## config.mk

```make
export PLATFORM = asap7
export DESIGN_NAME = barrel_unshift
export DESIGN_NICKNAME = d
export VERILOG_FILES = /design/src/rtl/barrel_unshift.sv
export SDC_FILE = /design/constraint.sdc
export NUM_CORES = 1
export LEC_CHECK = 0
export BUFFER_PORTS_ARGS = -buffer_cell BUFx2_ASAP7_75t_R
export CAP_MARGIN = 5
export CORE_MARGIN = 2
export CORE_UTILIZATION = 49
export CORNER = TC
export CTS_BUF_LIST = BUFx4_ASAP7_75t_R BUFx8_ASAP7_75t_R
export DETAILED_ROUTE_END_ITERATION = 8
export GPL_ROUTABILITY_DRIVEN = 0
export PLACE_DENSITY = 0.78
export SLEW_MARGIN = 40
export SYNTH_ARGS = -nofsm -noshare
export SYNTH_HDL_FRONTEND = slang
export SYNTH_SLANG_ARGS = --single-unit
```

## constraint.sdc

```tcl
# times in ps, capacitances in fF
create_clock -name clk -period 445 [get_ports clk]
set_input_delay 22.25 -clock clk [delete_from_list [all_inputs] [get_ports clk]]
set_output_delay 22.25 -clock clk [all_outputs]
set_load 5 [all_outputs]
```

## src/rtl/barrel_unshift.sv

```systemverilog
// Inverse-shift engine: restores the pre-shift word from a shifted/rotated word,
// one bit position per clock, using the upstream SC/AMT command encoding.
module barrel_unshift #(
  parameter int unsigned width = 8
) (
  input  logic             clk,
  input  logic             clear,
  input  logic             load,
  input  logic [width-1:0] DataIn,
  input  logic [1:0]       SC,
  input  logic [2:0]       AMT,
  output logic [width-1:0] R,
  output logic             busy,
  output logic             done,
  output logic             lossy
);

  typedef enum logic [1:0] {
    IDLE  = 2'd0,
    SHIFT = 2'd1,
    DONE  = 2'd2
  } state_t;

  state_t           state, state_nxt;
  logic [width-1:0] work;
  logic [width-1:0] work_step;
  logic [1:0]       sc_q;
  logic [2:0]       cnt;

  always_ff @(posedge clk or posedge clear) begin
    if (clear) state <= IDLE;
    else       state <= state_nxt;
  end

  always_comb begin
    state_nxt = state;
    case (state)
      IDLE:    if (load) state_nxt = SHIFT;
      SHIFT:   if (cnt == 3'd0) state_nxt = DONE;
      DONE:    state_nxt = IDLE;
      default: state_nxt = IDLE;
    endcase
  end

  // Each step applies the opposite of the original one-bit shift.
  always_comb begin
    work_step = work;
    case (sc_q)
      2'b01:   work_step = {1'b0, work[width-1:1]};
      2'b10:   work_step = {work[width-2:0], 1'b0};
      2'b11:   work_step = {work[0], work[width-1:1]};
      default: work_step = work;
    endcase
  end

  always_ff @(posedge clk or posedge clear) begin
    if (clear) begin
      work  <= '0;
      sc_q  <= '0;
      cnt   <= '0;
      R     <= '0;
      lossy <= 1'b0;
    end else begin
      case (state)
        IDLE: begin
          if (load) begin
            work  <= DataIn;
            sc_q  <= SC;
            cnt   <= AMT;
            lossy <= ((SC == 2'b01) || (SC == 2'b10)) && (AMT != 3'd0);
          end
        end
        SHIFT: begin
          if (cnt != 3'd0) begin
            work <= work_step;
            cnt  <= cnt - 3'd1;
          end else begin
            R <= work;
          end
        end
        default: ;
      endcase
    end
  end

  assign busy = (state != IDLE);
  assign done = (state == DONE);

endmodule
```

==> results_dict.tcl, run 1 <==
set metrics [dict create \
    io_buffers 26 \
    die_h_um 10.6 \
    synth_comb_area_leader "compound AO/OA/AOI/OAI gates" \
    route.m3.wl_um 194 \
    synthAdderAreaFrac 0 \
    path_cells "INVx8, OR4x1, NAND3x2, OA21x2" \
    post-route-period-util 0.694 \
    p_leak_uw 0.0164 \
    die_w_um 10.6 \
    synth-compound-area-share 0.264 \
    crit_fanout 10 \
    postCtsSetupRepairBufs 0 \
    cts_tree "done" \
    core_sq_um 40.6 \
    synth_top_area_share 0.424 \
    drive_above_1_share 0.318 \
    required_ps 484 \
    synth_xor_area_frac 0.00748 \
    end_kind "flip-flop" \
    syn_inst 147 \
    cts.sinks 24 \
    finalHoldViolations 0 \
    crit_type "flip-flop to flip-flop" \
    cts_made_buffers 3 \
    syn_area_per_cell_sq_um 0.146 \
    power.density_mw_per_mm2 18100 \
    postPlaceCellArea_sq_um 24.7 \
    antenna_cells 0 \
    cts_resized 0 \
    grt_pass1_vias 1474 \
    status "complete, no violations" \
    drt_iter0_drc 45 \
    synthTopCellsByArea "DFFASRHQNx1, OA21x2, AO21x1, NAND2x1, AOI22x1" \
    setup_viol 0 \
    fin_nets 215 \
    dieArea_sq_um 113 \
    critPathBufInv 1 \
    fin_util 0.631 \
    holdBufCountCts 5 \
    stdcell_area_sq_um 25.6 \
    fin_crit_ps 309 \
    rsz0062_at_grt "false" \
    wl_m2_um 162 \
    vias 1543 \
    slowest_delay_ps 110 \
    start_util 0.529 \
    final_cells 244 \
    grt_max_degree 18 \
    yosys_warnings 1 \
    rows 23 \
    yosysTopAreaCell "DFFASRHQNx1" \
    yosysSeqAreaShare 0.424 \
    routed_wl_um 421 \
    synth-seq-cells 24 \
    grt_usage 0.0467 \
    drc 0 \
    grt_overflow 0 \
    finClkSkew_ps 3.46 \
    drt_pass1_iterations 2 \
    htree_levels 1 \
    yosys.area_share.simple 0.187 \
    synth_cell_types 31 \
    worstSetupStartpointType "flip-flop" \
    insertion_delay_ps 54 \
    clock_path_buffers 2 \
    highest_layer "M5" \
    setup_tns_ps 0 \
    root_buffer "BUFx4" \
    pin_count 27 \
    cp_top_family "simple AND/OR/NAND/NOR gates" \
    placed_cells 235 \
    power.total_uw 464 \
    dp_hpwl_um 327 \
    hp-class "input pin to flip-flop" \
    drv_slew 0 \
    area_delta_synth_final_pct 19.3 \
    grt_pass1_wl_um 689 \
    relSlewSlack 0.630 \
    netlist_area_sq_um 21.4 \
    vias_per_cell 6.32 \
    clock.fmax_ghz 3.24 \
    final_antenna_net_count 0 \
    crit_slowest_cell "DFFASRHQNx1" \
    arrival_ps 348 \
    wl_m4_um 55 \
    clkTransAtPathRegs_ps 26 \
    synth_flop_cell "DFFASRHQNx1" \
    worst_pin_slew_ps 118 \
    ir_drop_mv 5.58 \
    synthArstFlopShare 1.00 \
    maxCapViolCount 0 \
    wire_per_inst_um 1.73 \
]
## cells in the mapped netlist (2+ instances only)
master and instances:
AO31x2 2, AOI21x1 2, BUFx6f 2, INVx1 20, OR4x1 3, BUFx12f 2
BUFx2 3, AOI22x1 6, AND4x1 8, INVx8 2, OA21x2 13, OA211x2 3
OR3x1 7, AO21x1 15, OAI21x1 6, NAND2x1 15, DFFASRHQNx1 24
## final timing paths
| check | end | from | cells after the start | slack [ps] |
|---|---|---|---|---|
| max in group asynchronous | sc_q[0]$_DFFE_PP0P_ | clear | 6 | 355 |
| min in group asynchronous | cnt[0]$_DFFE_PP0P_ | clear | 4 | 11 |
| worst min register to register | work[3]$_DFFE_PP0P_ | work[3]$_DFFE_PP0P_ | 1 | 66 |
| worst min-delay path | sc_q[1]$_DFFE_PP0P_ | SC[1] | 3 | 7 |
| worst max-delay path | work[0]$_DFFE_PP0P_ | state[1]$_DFFE_PP0P_ | 4 | 136 |
| worst max register to register | work[0]$_DFFE_PP0P_ | state[1]$_DFFE_PP0P_ | 4 | 136 |
## per-stage QoR
stage | hold slack, ps | worst slack (ps)
after detailed placement | 37.4 | 142
final | 6.77 | 136
after CTS | 6.83 | 140
after global placement | 50.1 | 149
after floorplan | 29.4 | 202
after global routing | 5.99 | 127
## area by class of cell
class / count / area, sq um
tie: 24 / 1.05
timing repair buffer: 33 / 2.55
inverter: 23 / 1.24
sequential: 24 / 9.10
fill: 214 / 15.0
multi-input combinational: 90 / 9.83
clock buffer: 4 / 0.481
tap: 46 / 1.34
## worst reg2reg max path, stage delays in order, from the launching register on
cell	delay, ps
DFFASRHQNx1	110
INVx8	25
OR4x1	70
NAND3x2	55
OA21x2	35
## report_power, final
part           leakage, uW  switching (uW)  total [uW]  internal [uW]
registers          0.00438            44.6         161            116
clock network     0.000597            19.2        39.0           19.8
logic               0.0115             141         264            123
total               0.0164             205         464            259
## cell families (layout without fill, tap and decap cells)
logic type | count (synthesis) | count (layout)
other | 1 | 24
and+or+nand+nor | 39 | 39
DFF | 24 | 24
buffers and inverters | 32 | 60
AOI/OAI and AO/OA | 50 | 50
xor gates and xnor gates | 1 | 1
## cells in the final DEF (no fill, tap or decap), types with 2 or more instances in the layout
master	Yosys	final
AOI22x1	6	6
OA21x2	13	13
OAI21x1	6	6
BUFx6f	2	2
AND4x1	8	8
INVx8	2	2
TIEHIx1	1	24
BUFx2	3	31
INVx1	20	20
NAND2x1	15	15
BUFx4	0	3
OA211x2	3	3
OR3x1	7	7
AO21x1	15	15
OR4x1	3	3
DFFASRHQNx1	24	24
AOI21x1	2	2
AO31x2	2	2
## sequential cells by signal (all words and copies together) (netlist names)
| register | flops |
|---|---|
| state | 2 |
| lossy | 1 |
| R | 8 |
| work | 8 |
| cnt | 3 |
| sc_q | 2 |
## layer usage
metal,GRT usage,vias up
M1,-,586
M2,0.105,835
M3,0.0886,109
M4,0.0238,13
M5,0.0104,0
M6,0,0
M7,0,-
Power figures use the tool's default switching activity.
==> run 2, diff against run 1 <==
--- a/config.mk
+++ b/config.mk
@@ -13,7 +13,7 @@
 export CTS_BUF_LIST = BUFx4_ASAP7_75t_R BUFx8_ASAP7_75t_R
 export DETAILED_ROUTE_END_ITERATION = 8
 export GPL_ROUTABILITY_DRIVEN = 0
-export PLACE_DENSITY = 0.78
+export PLACE_DENSITY = 0.81
 export SLEW_MARGIN = 40
 export SYNTH_ARGS = -nofsm -noshare
 export SYNTH_HDL_FRONTEND = slang
==> constraint.sdc (replaced) <==
# times in ps, capacitances in fF
create_clock -name clk -period 250 [get_ports clk]
set_input_delay 12.5 -clock clk [delete_from_list [all_inputs] [get_ports clk]]
set_output_delay 12.5 -clock clk [all_outputs]
set_load 5 [all_outputs]
==> run 2 against run 1 <==
Clock skew decreased by 0.44 ps. Sequential power increased by 62%. Count of clock-buffer cells in the layout decreased by 1.
==> results_dict.tcl, run 2 (same netlist as run 1, synthesis figures left out) <==
set metrics [dict create \
    status "complete, no violations" \
    grt_usage 0.0467 \
    clock.fmax_ghz 4.10 \
    relSlewSlack 0.750 \
    die_h_um 10.6 \
    fin_util 0.662 \
    wire_per_inst_um 1.65 \
    crit_type "flip-flop to flip-flop" \
    top_regs "R (8), work (8), cnt (3)" \
    crit_fanout 10 \
    setup_tns_ps 0 \
    routed_wl_um 428 \
    insertion_delay_ps 54 \
    htree_levels 1 \
    clock_path_buffers 2 \
    start_util 0.529 \
    grt_overflow 0 \
    fillers 208 \
    vias_per_cell 6.24 \
    root_buffer "BUFx4" \
    worst_pin_slew_ps 79.9 \
    arrival_ps 283 \
    dp_hpwl_um 344 \
    p_leak_uw 0.0182 \
    power.density_mw_per_mm2 31600 \
    rows 23 \
    end_kind "flip-flop" \
    final_common_cell "BUFx2" \
    worstSetupStartpointType "flip-flop" \
    setup_viol 0 \
    ir_drop_mv 9.91 \
    drive_above_1_share 0.374 \
    finClkSkew_ps 3.02 \
    io_buffers 26 \
    postPlaceCellArea_sq_um 25.7 \
    stdcell_area_sq_um 26.9 \
    drt_pass1_iterations 3 \
    rsz0062_at_grt "false" \
    core_sq_um 40.6 \
    fin_nets 231 \
    hp-class "input pin to async pin" \
    antenna_cells 0 \
    pin_count 27 \
    required_ps 289 \
    area_delta_synth_final_pct 25.3 \
    most-common-layout-cells "BUFx2, DFFASRHQNx1, TIEHIx1" \
    grt_pass1_vias 1466 \
    cts_made_buffers 3 \
    clkTransAtPathRegs_ps 28 \
    grt_max_degree 18 \
    post-route-period-util 0.975 \
    die_w_um 10.6 \
    drv_slew 0 \
    final_antenna_net_count 0 \
    vias 1623 \
    cts_tree "done" \
    postCtsSetupRepairBufs 0 \
    drt_iter0_drc 17 \
    grt_pass1_wl_um 694 \
    finalHoldViolations 0 \
    drc 0 \
    cts.sinks 24 \
    maxCapViolCount 0 \
    whs_ps 2.46 \
    fin_crit_ps 244 \
    dieArea_sq_um 113 \
]
[run 2: cell types whose count changed in the layout (fill, tap and decap cells not counted), sizes merged]
| cell | delta |
|---|---|
| INV | +1 |
| BUF | +15 |
[run 2: worst max-delay path, stage by stage, from the launching register on]
cell and delay (ps):
DFFASRHQNx1 64, BUFx6f 27, INVx8 13, OR4x1 48
NAND3x2 40, OA21x2 32
[run 2: power breakdown]
group	internal [uW]	switching (uW)	total, uW
sequential	207	54.1	261
clock	23.6	37.2	60.8
combinational	245	284	528
total	475	375	850
[run 2: cell type report]
cell class,instances,area [sq um],area share
Sequential cell,24,9.10,0.339
Tie cell,24,1.05,0.0391
Clock buffer,3,0.306,0.0114
Tap cell,46,1.34,0.0499
Multi-Input combinational cell,90,9.83,0.366
Timing Repair Buffer,49,3.92,0.146
Inverter,23,1.25,0.0467
Clock inverter,1,0.0729,0.00271
[run 2: metrics by stage]
stage | instances | setup slack, ps | total power (uW)
6_report | 260 | 6.29 | 850
5_1_grt | 260 | 0.703 | 878
2_1_floorplan | 170 | 7.25 | 722
4_1_cts | 260 | 0.408 | 850
3_3_place_gp | 243 | 11.0 | 778
3_5_place_dp | 245 | 7.00 | 789
[run 2: layer usage]
layer | wire (um) | global-route usage
M7 | 0 | 0
M3 | 224 | 0.0998
M6 | 0 | 0
M4 | 44 | 0.0184
M5 | 10 | 0.0115
M2 | 149 | 0.0955
[run 2: repair_timing]
item | in CTS | in global routing
resized for setup | 0 | 1
setup endpoints to repair | 0 | 11
hold endpoints to repair | 13 | 0
hold buffers | 11 | 0
[run 2: worst paths after layout]
path                            slack, ps             endpoint                 start  depth (start not counted)
worst max-delay path                    6  work[0]$_DFFE_PP0P_  state[1]$_DFFE_PP0P_                          5
worst min-delay path                    2   cnt[1]$_DFFE_PP0P_                 clear                          4
worst max register to register          6  work[0]$_DFFE_PP0P_  state[1]$_DFFE_PP0P_                          5
worst min register to register         67  work[1]$_DFFE_PP0P_   work[1]$_DFFE_PP0P_                          1
max in group asynchronous             165  work[7]$_DFFE_PP0P_                 clear                          6
min in group clk                        4  work[5]$_DFFE_PP0P_             DataIn[5]                          4
==> run 3, diff against run 2 <==
--- a/config.mk
+++ b/config.mk
@@ -5,7 +5,8 @@
 export SDC_FILE = /design/constraint.sdc
 export NUM_CORES = 1
 export LEC_CHECK = 0
-export BUFFER_PORTS_ARGS = -buffer_cell BUFx2_ASAP7_75t_R
+export ABC_AREA = 1
+export BUFFER_PORTS_ARGS = -buffer_cell BUFx4_ASAP7_75t_R
 export CAP_MARGIN = 5
 export CORE_MARGIN = 2
 export CORE_UTILIZATION = 49
@@ -14,6 +15,7 @@
 export DETAILED_ROUTE_END_ITERATION = 8
 export GPL_ROUTABILITY_DRIVEN = 0
 export PLACE_DENSITY = 0.81
+export SETUP_SLACK_MARGIN = 20.0
 export SLEW_MARGIN = 40
 export SYNTH_ARGS = -nofsm -noshare
 export SYNTH_HDL_FRONTEND = slang
==> run 3 against run 2 <==
Utilization rose by 0.82 points. Combinational power rose by 13%. Fmax rose by 10%. Synthesized cell count rose by 16%. Final cell count rose by 9.6%. Non-clock buffer count fell by 3. Largest cell class unchanged. Setup slack improved by 23 ps. Via count fell by 4.7%. Power rose by 3.2%. Sequential power fell by 13%. Clock skew barely moved. Sequential share of layout area fell by 2.3 points.
==> results_dict.tcl, run 3 <==
set metrics [dict create \
    status "complete, no violations" \
    synthArstFlopShare 1.00 \
    relSlewSlack 0.762 \
    cts_made_buffers 3 \
    r2r-start "cnt[1]$_DFFE_PP0P_" \
    synth_flop_cell "DFFASRHQNx1" \
    fin_nets 255 \
    p_leak_uw 0.0194 \
    crit_fanout 12 \
    syn_area_per_cell_sq_um 0.128 \
    drv_slew 0 \
    post-route-period-util 0.883 \
    io_buffers 26 \
    wl_m2_um 144 \
    grt_max_degree 25 \
    fillers 238 \
    clkTransAtPathRegs_ps 25 \
    end_kind "flip-flop" \
    start_util 0.510 \
    vias 1546 \
    yosysSeqAreaShare 0.414 \
    power.total_uw 878 \
    hp-class "input pin to flip-flop" \
    ir_drop_mv 6.59 \
    dp_hpwl_um 314 \
    worstSetupStartpointType "flip-flop" \
    grt_pass1_wl_um 658 \
    r2r_end "R[5]$_DFFE_PP0P_" \
    insertion_delay_ps 53 \
    synth_cell_types 20 \
    cts_tree "done" \
    drt_pass1_iterations 2 \
    htree_levels 1 \
    highest_layer "M5" \
    area_delta_synth_final_pct 31.4 \
    wire_per_inst_um 1.42 \
    route.m3.wl_um 206 \
    synthTopCellsByArea "DFFASRHQNx1, OAI21x1, NAND2x1, NOR2x1, INVx1" \
    die_h_um 10.7 \
    root_buffer "BUFx4" \
    antenna_cells 0 \
    startpoint "cnt[1]$_DFFE_PP0P_" \
    power.density_mw_per_mm2 30400 \
    r2r_slack_ps 29 \
    maxCapViolCount 0 \
    yosysTopAreaCell "DFFASRHQNx1" \
    synthTopCellsByCount "NAND2x1, INVx1, OAI21x1" \
    grt_usage 0.0452 \
    drive_above_1_share 0.266 \
    grt_pass1_vias 1449 \
    fin_crit_ps 221 \
    drc 0 \
    top_regs "R (8), work (8), cnt (3)" \
    dieArea_sq_um 114 \
    required_ps 299 \
    clock.fmax_ghz 4.53 \
    drt_iter0_drc 22 \
    rr_worst_depth 6 \
    netlist_area_sq_um 22.0 \
    worst_pin_slew_ps 76.2 \
    final_antenna_net_count 0 \
    most-common-layout-cells "NAND2x1, INVx1, BUFx4" \
    placed_cells 270 \
    setup_viol 0 \
    syn_inst 171 \
    synth-seq-cells 24 \
    arrival_ps 270 \
    crit_type "flip-flop to flip-flop" \
    grt_overflow 0 \
    rows 24 \
    cts.sinks 24 \
    final_common_cell "NAND2x1" \
    critPathCapture "R[5]$_DFFE_PP0P_" \
    final_cells 285 \
    vias_per_cell 5.42 \
    finClkSkew_ps 2.99 \
    routed_wl_um 405 \
    wl_m4_um 33 \
    synth_top_area_share 0.414 \
    yosys_warnings 1 \
    die_w_um 10.7 \
    pin_count 27 \
    yosysMostFrequentCell "NAND2x1" \
    rsz0062_at_grt "false" \
    clock_path_buffers 2 \
    finalHoldViolations 0 \
    core_sq_um 43.0 \
]
-- run 3: changes by cell type in the layout (fill, tap and decap cells not counted), sizes merged, moves of 3 or more --
cell / previous run / this run
NAND2: 15 / 35
OA21: 13 / 2
OA211: 3 / 0
BUF: 52 / 49
OR3: 7 / 1
AND4: 8 / 0
INV: 24 / 30
OR4: 3 / 0
AO21: 15 / 12
OAI21: 6 / 25
NOR2: 0 / 25
AOI22: 6 / 0
-- run 3: kinds of logic after synthesis --
group,share of synthesized area
buffers and inverters,0.0850
other,0.00199
and+or+nand+nor,0.273
DFF,0.414
AOI/OAI and AO/OA,0.211
xor gates and xnor gates,0.0146
-- run 3: stage by stage --
step                TNS [ps]  hold slack (ps)  area, sq um  utilization  setup slack (ps)
global placement           0             46.4         27.3        0.634              11.9
detailed placement         0             46.5         27.3        0.634              6.45
finish                     0             1.82         28.9        0.670              29.2
floorplan              -10.9             20.4         23.1            -             -1.44
global route               0            0.935         28.9        0.670              22.1
CTS                        0            0.184         28.5        0.662              22.9
-- run 3: worst min-delay path by stage --
| stage | startpoint | to | slack [ps] | depth (start not counted) |
|---|---|---|---|---|
| 6_report | DataIn[0] | work[0]$_DFFE_PP0P_ | 2 | 5 |
| 5_1_grt | DataIn[0] | work[0]$_DFFE_PP0P_ | 0.9 | 5 |
| 4_1_cts | AMT[2] | cnt[2]$_DFFE_PP0P_ | 0.2 | 4 |
| 3_5_place_dp | SC[1] | sc_q[1]$_DFFE_PP0P_ | 47 | 2 |
| 3_3_place_gp | SC[1] | sc_q[1]$_DFFE_PP0P_ | 46 | 2 |
| 2_1_floorplan | SC[0] | sc_q[0]$_DFFE_PP0P_ | 20 | 1 |
-- run 3: layout make-up --
type | instances | area (sq um) | share of cell area
Sequential cell | 24 | 9.10 | 0.315
Tap cell | 48 | 1.40 | 0.0485
Clock buffer | 3 | 0.306 | 0.0106
Inverter | 30 | 1.34 | 0.0465
Tie cell | 24 | 1.05 | 0.0364
Timing Repair Buffer | 46 | 4.58 | 0.159
Multi-Input combinational cell | 110 | 11.1 | 0.384
-- run 3: metal layers --
layer	global-route usage	up-vias
M7	0	-
M6	0	0
M5	0.0173	0
M4	0.0150	17
M3	0.0950	70
M2	0.0913	829
M1	-	630
-- run 3: worst max-delay path: stages, from the launching register on --
cell	delay, ps
DFFASRHQNx1	81
NAND3x1	35
INVx1	20
NAND2x2	18
BUFx6f	25
NOR2x1	12
AO21x1	24
-- run 3: power by group --
part	internal [uW]	leakage (uW)	total, uW	switching, uW
registers	183	0.00399	227	44.1
clock network	22.0	0.000358	54.0	32.0
logic	244	0.0150	597	353
total	449	0.0194	878	429
-- run 3: repair_timing --
action	4_1_cts	5_1_grt
pin swaps	2	0
resized for setup	0	4
endpoints found under the hold margin	26	1
endpoints found under the setup margin	16	9
setup buffers	6	2
hold buffers	3	1
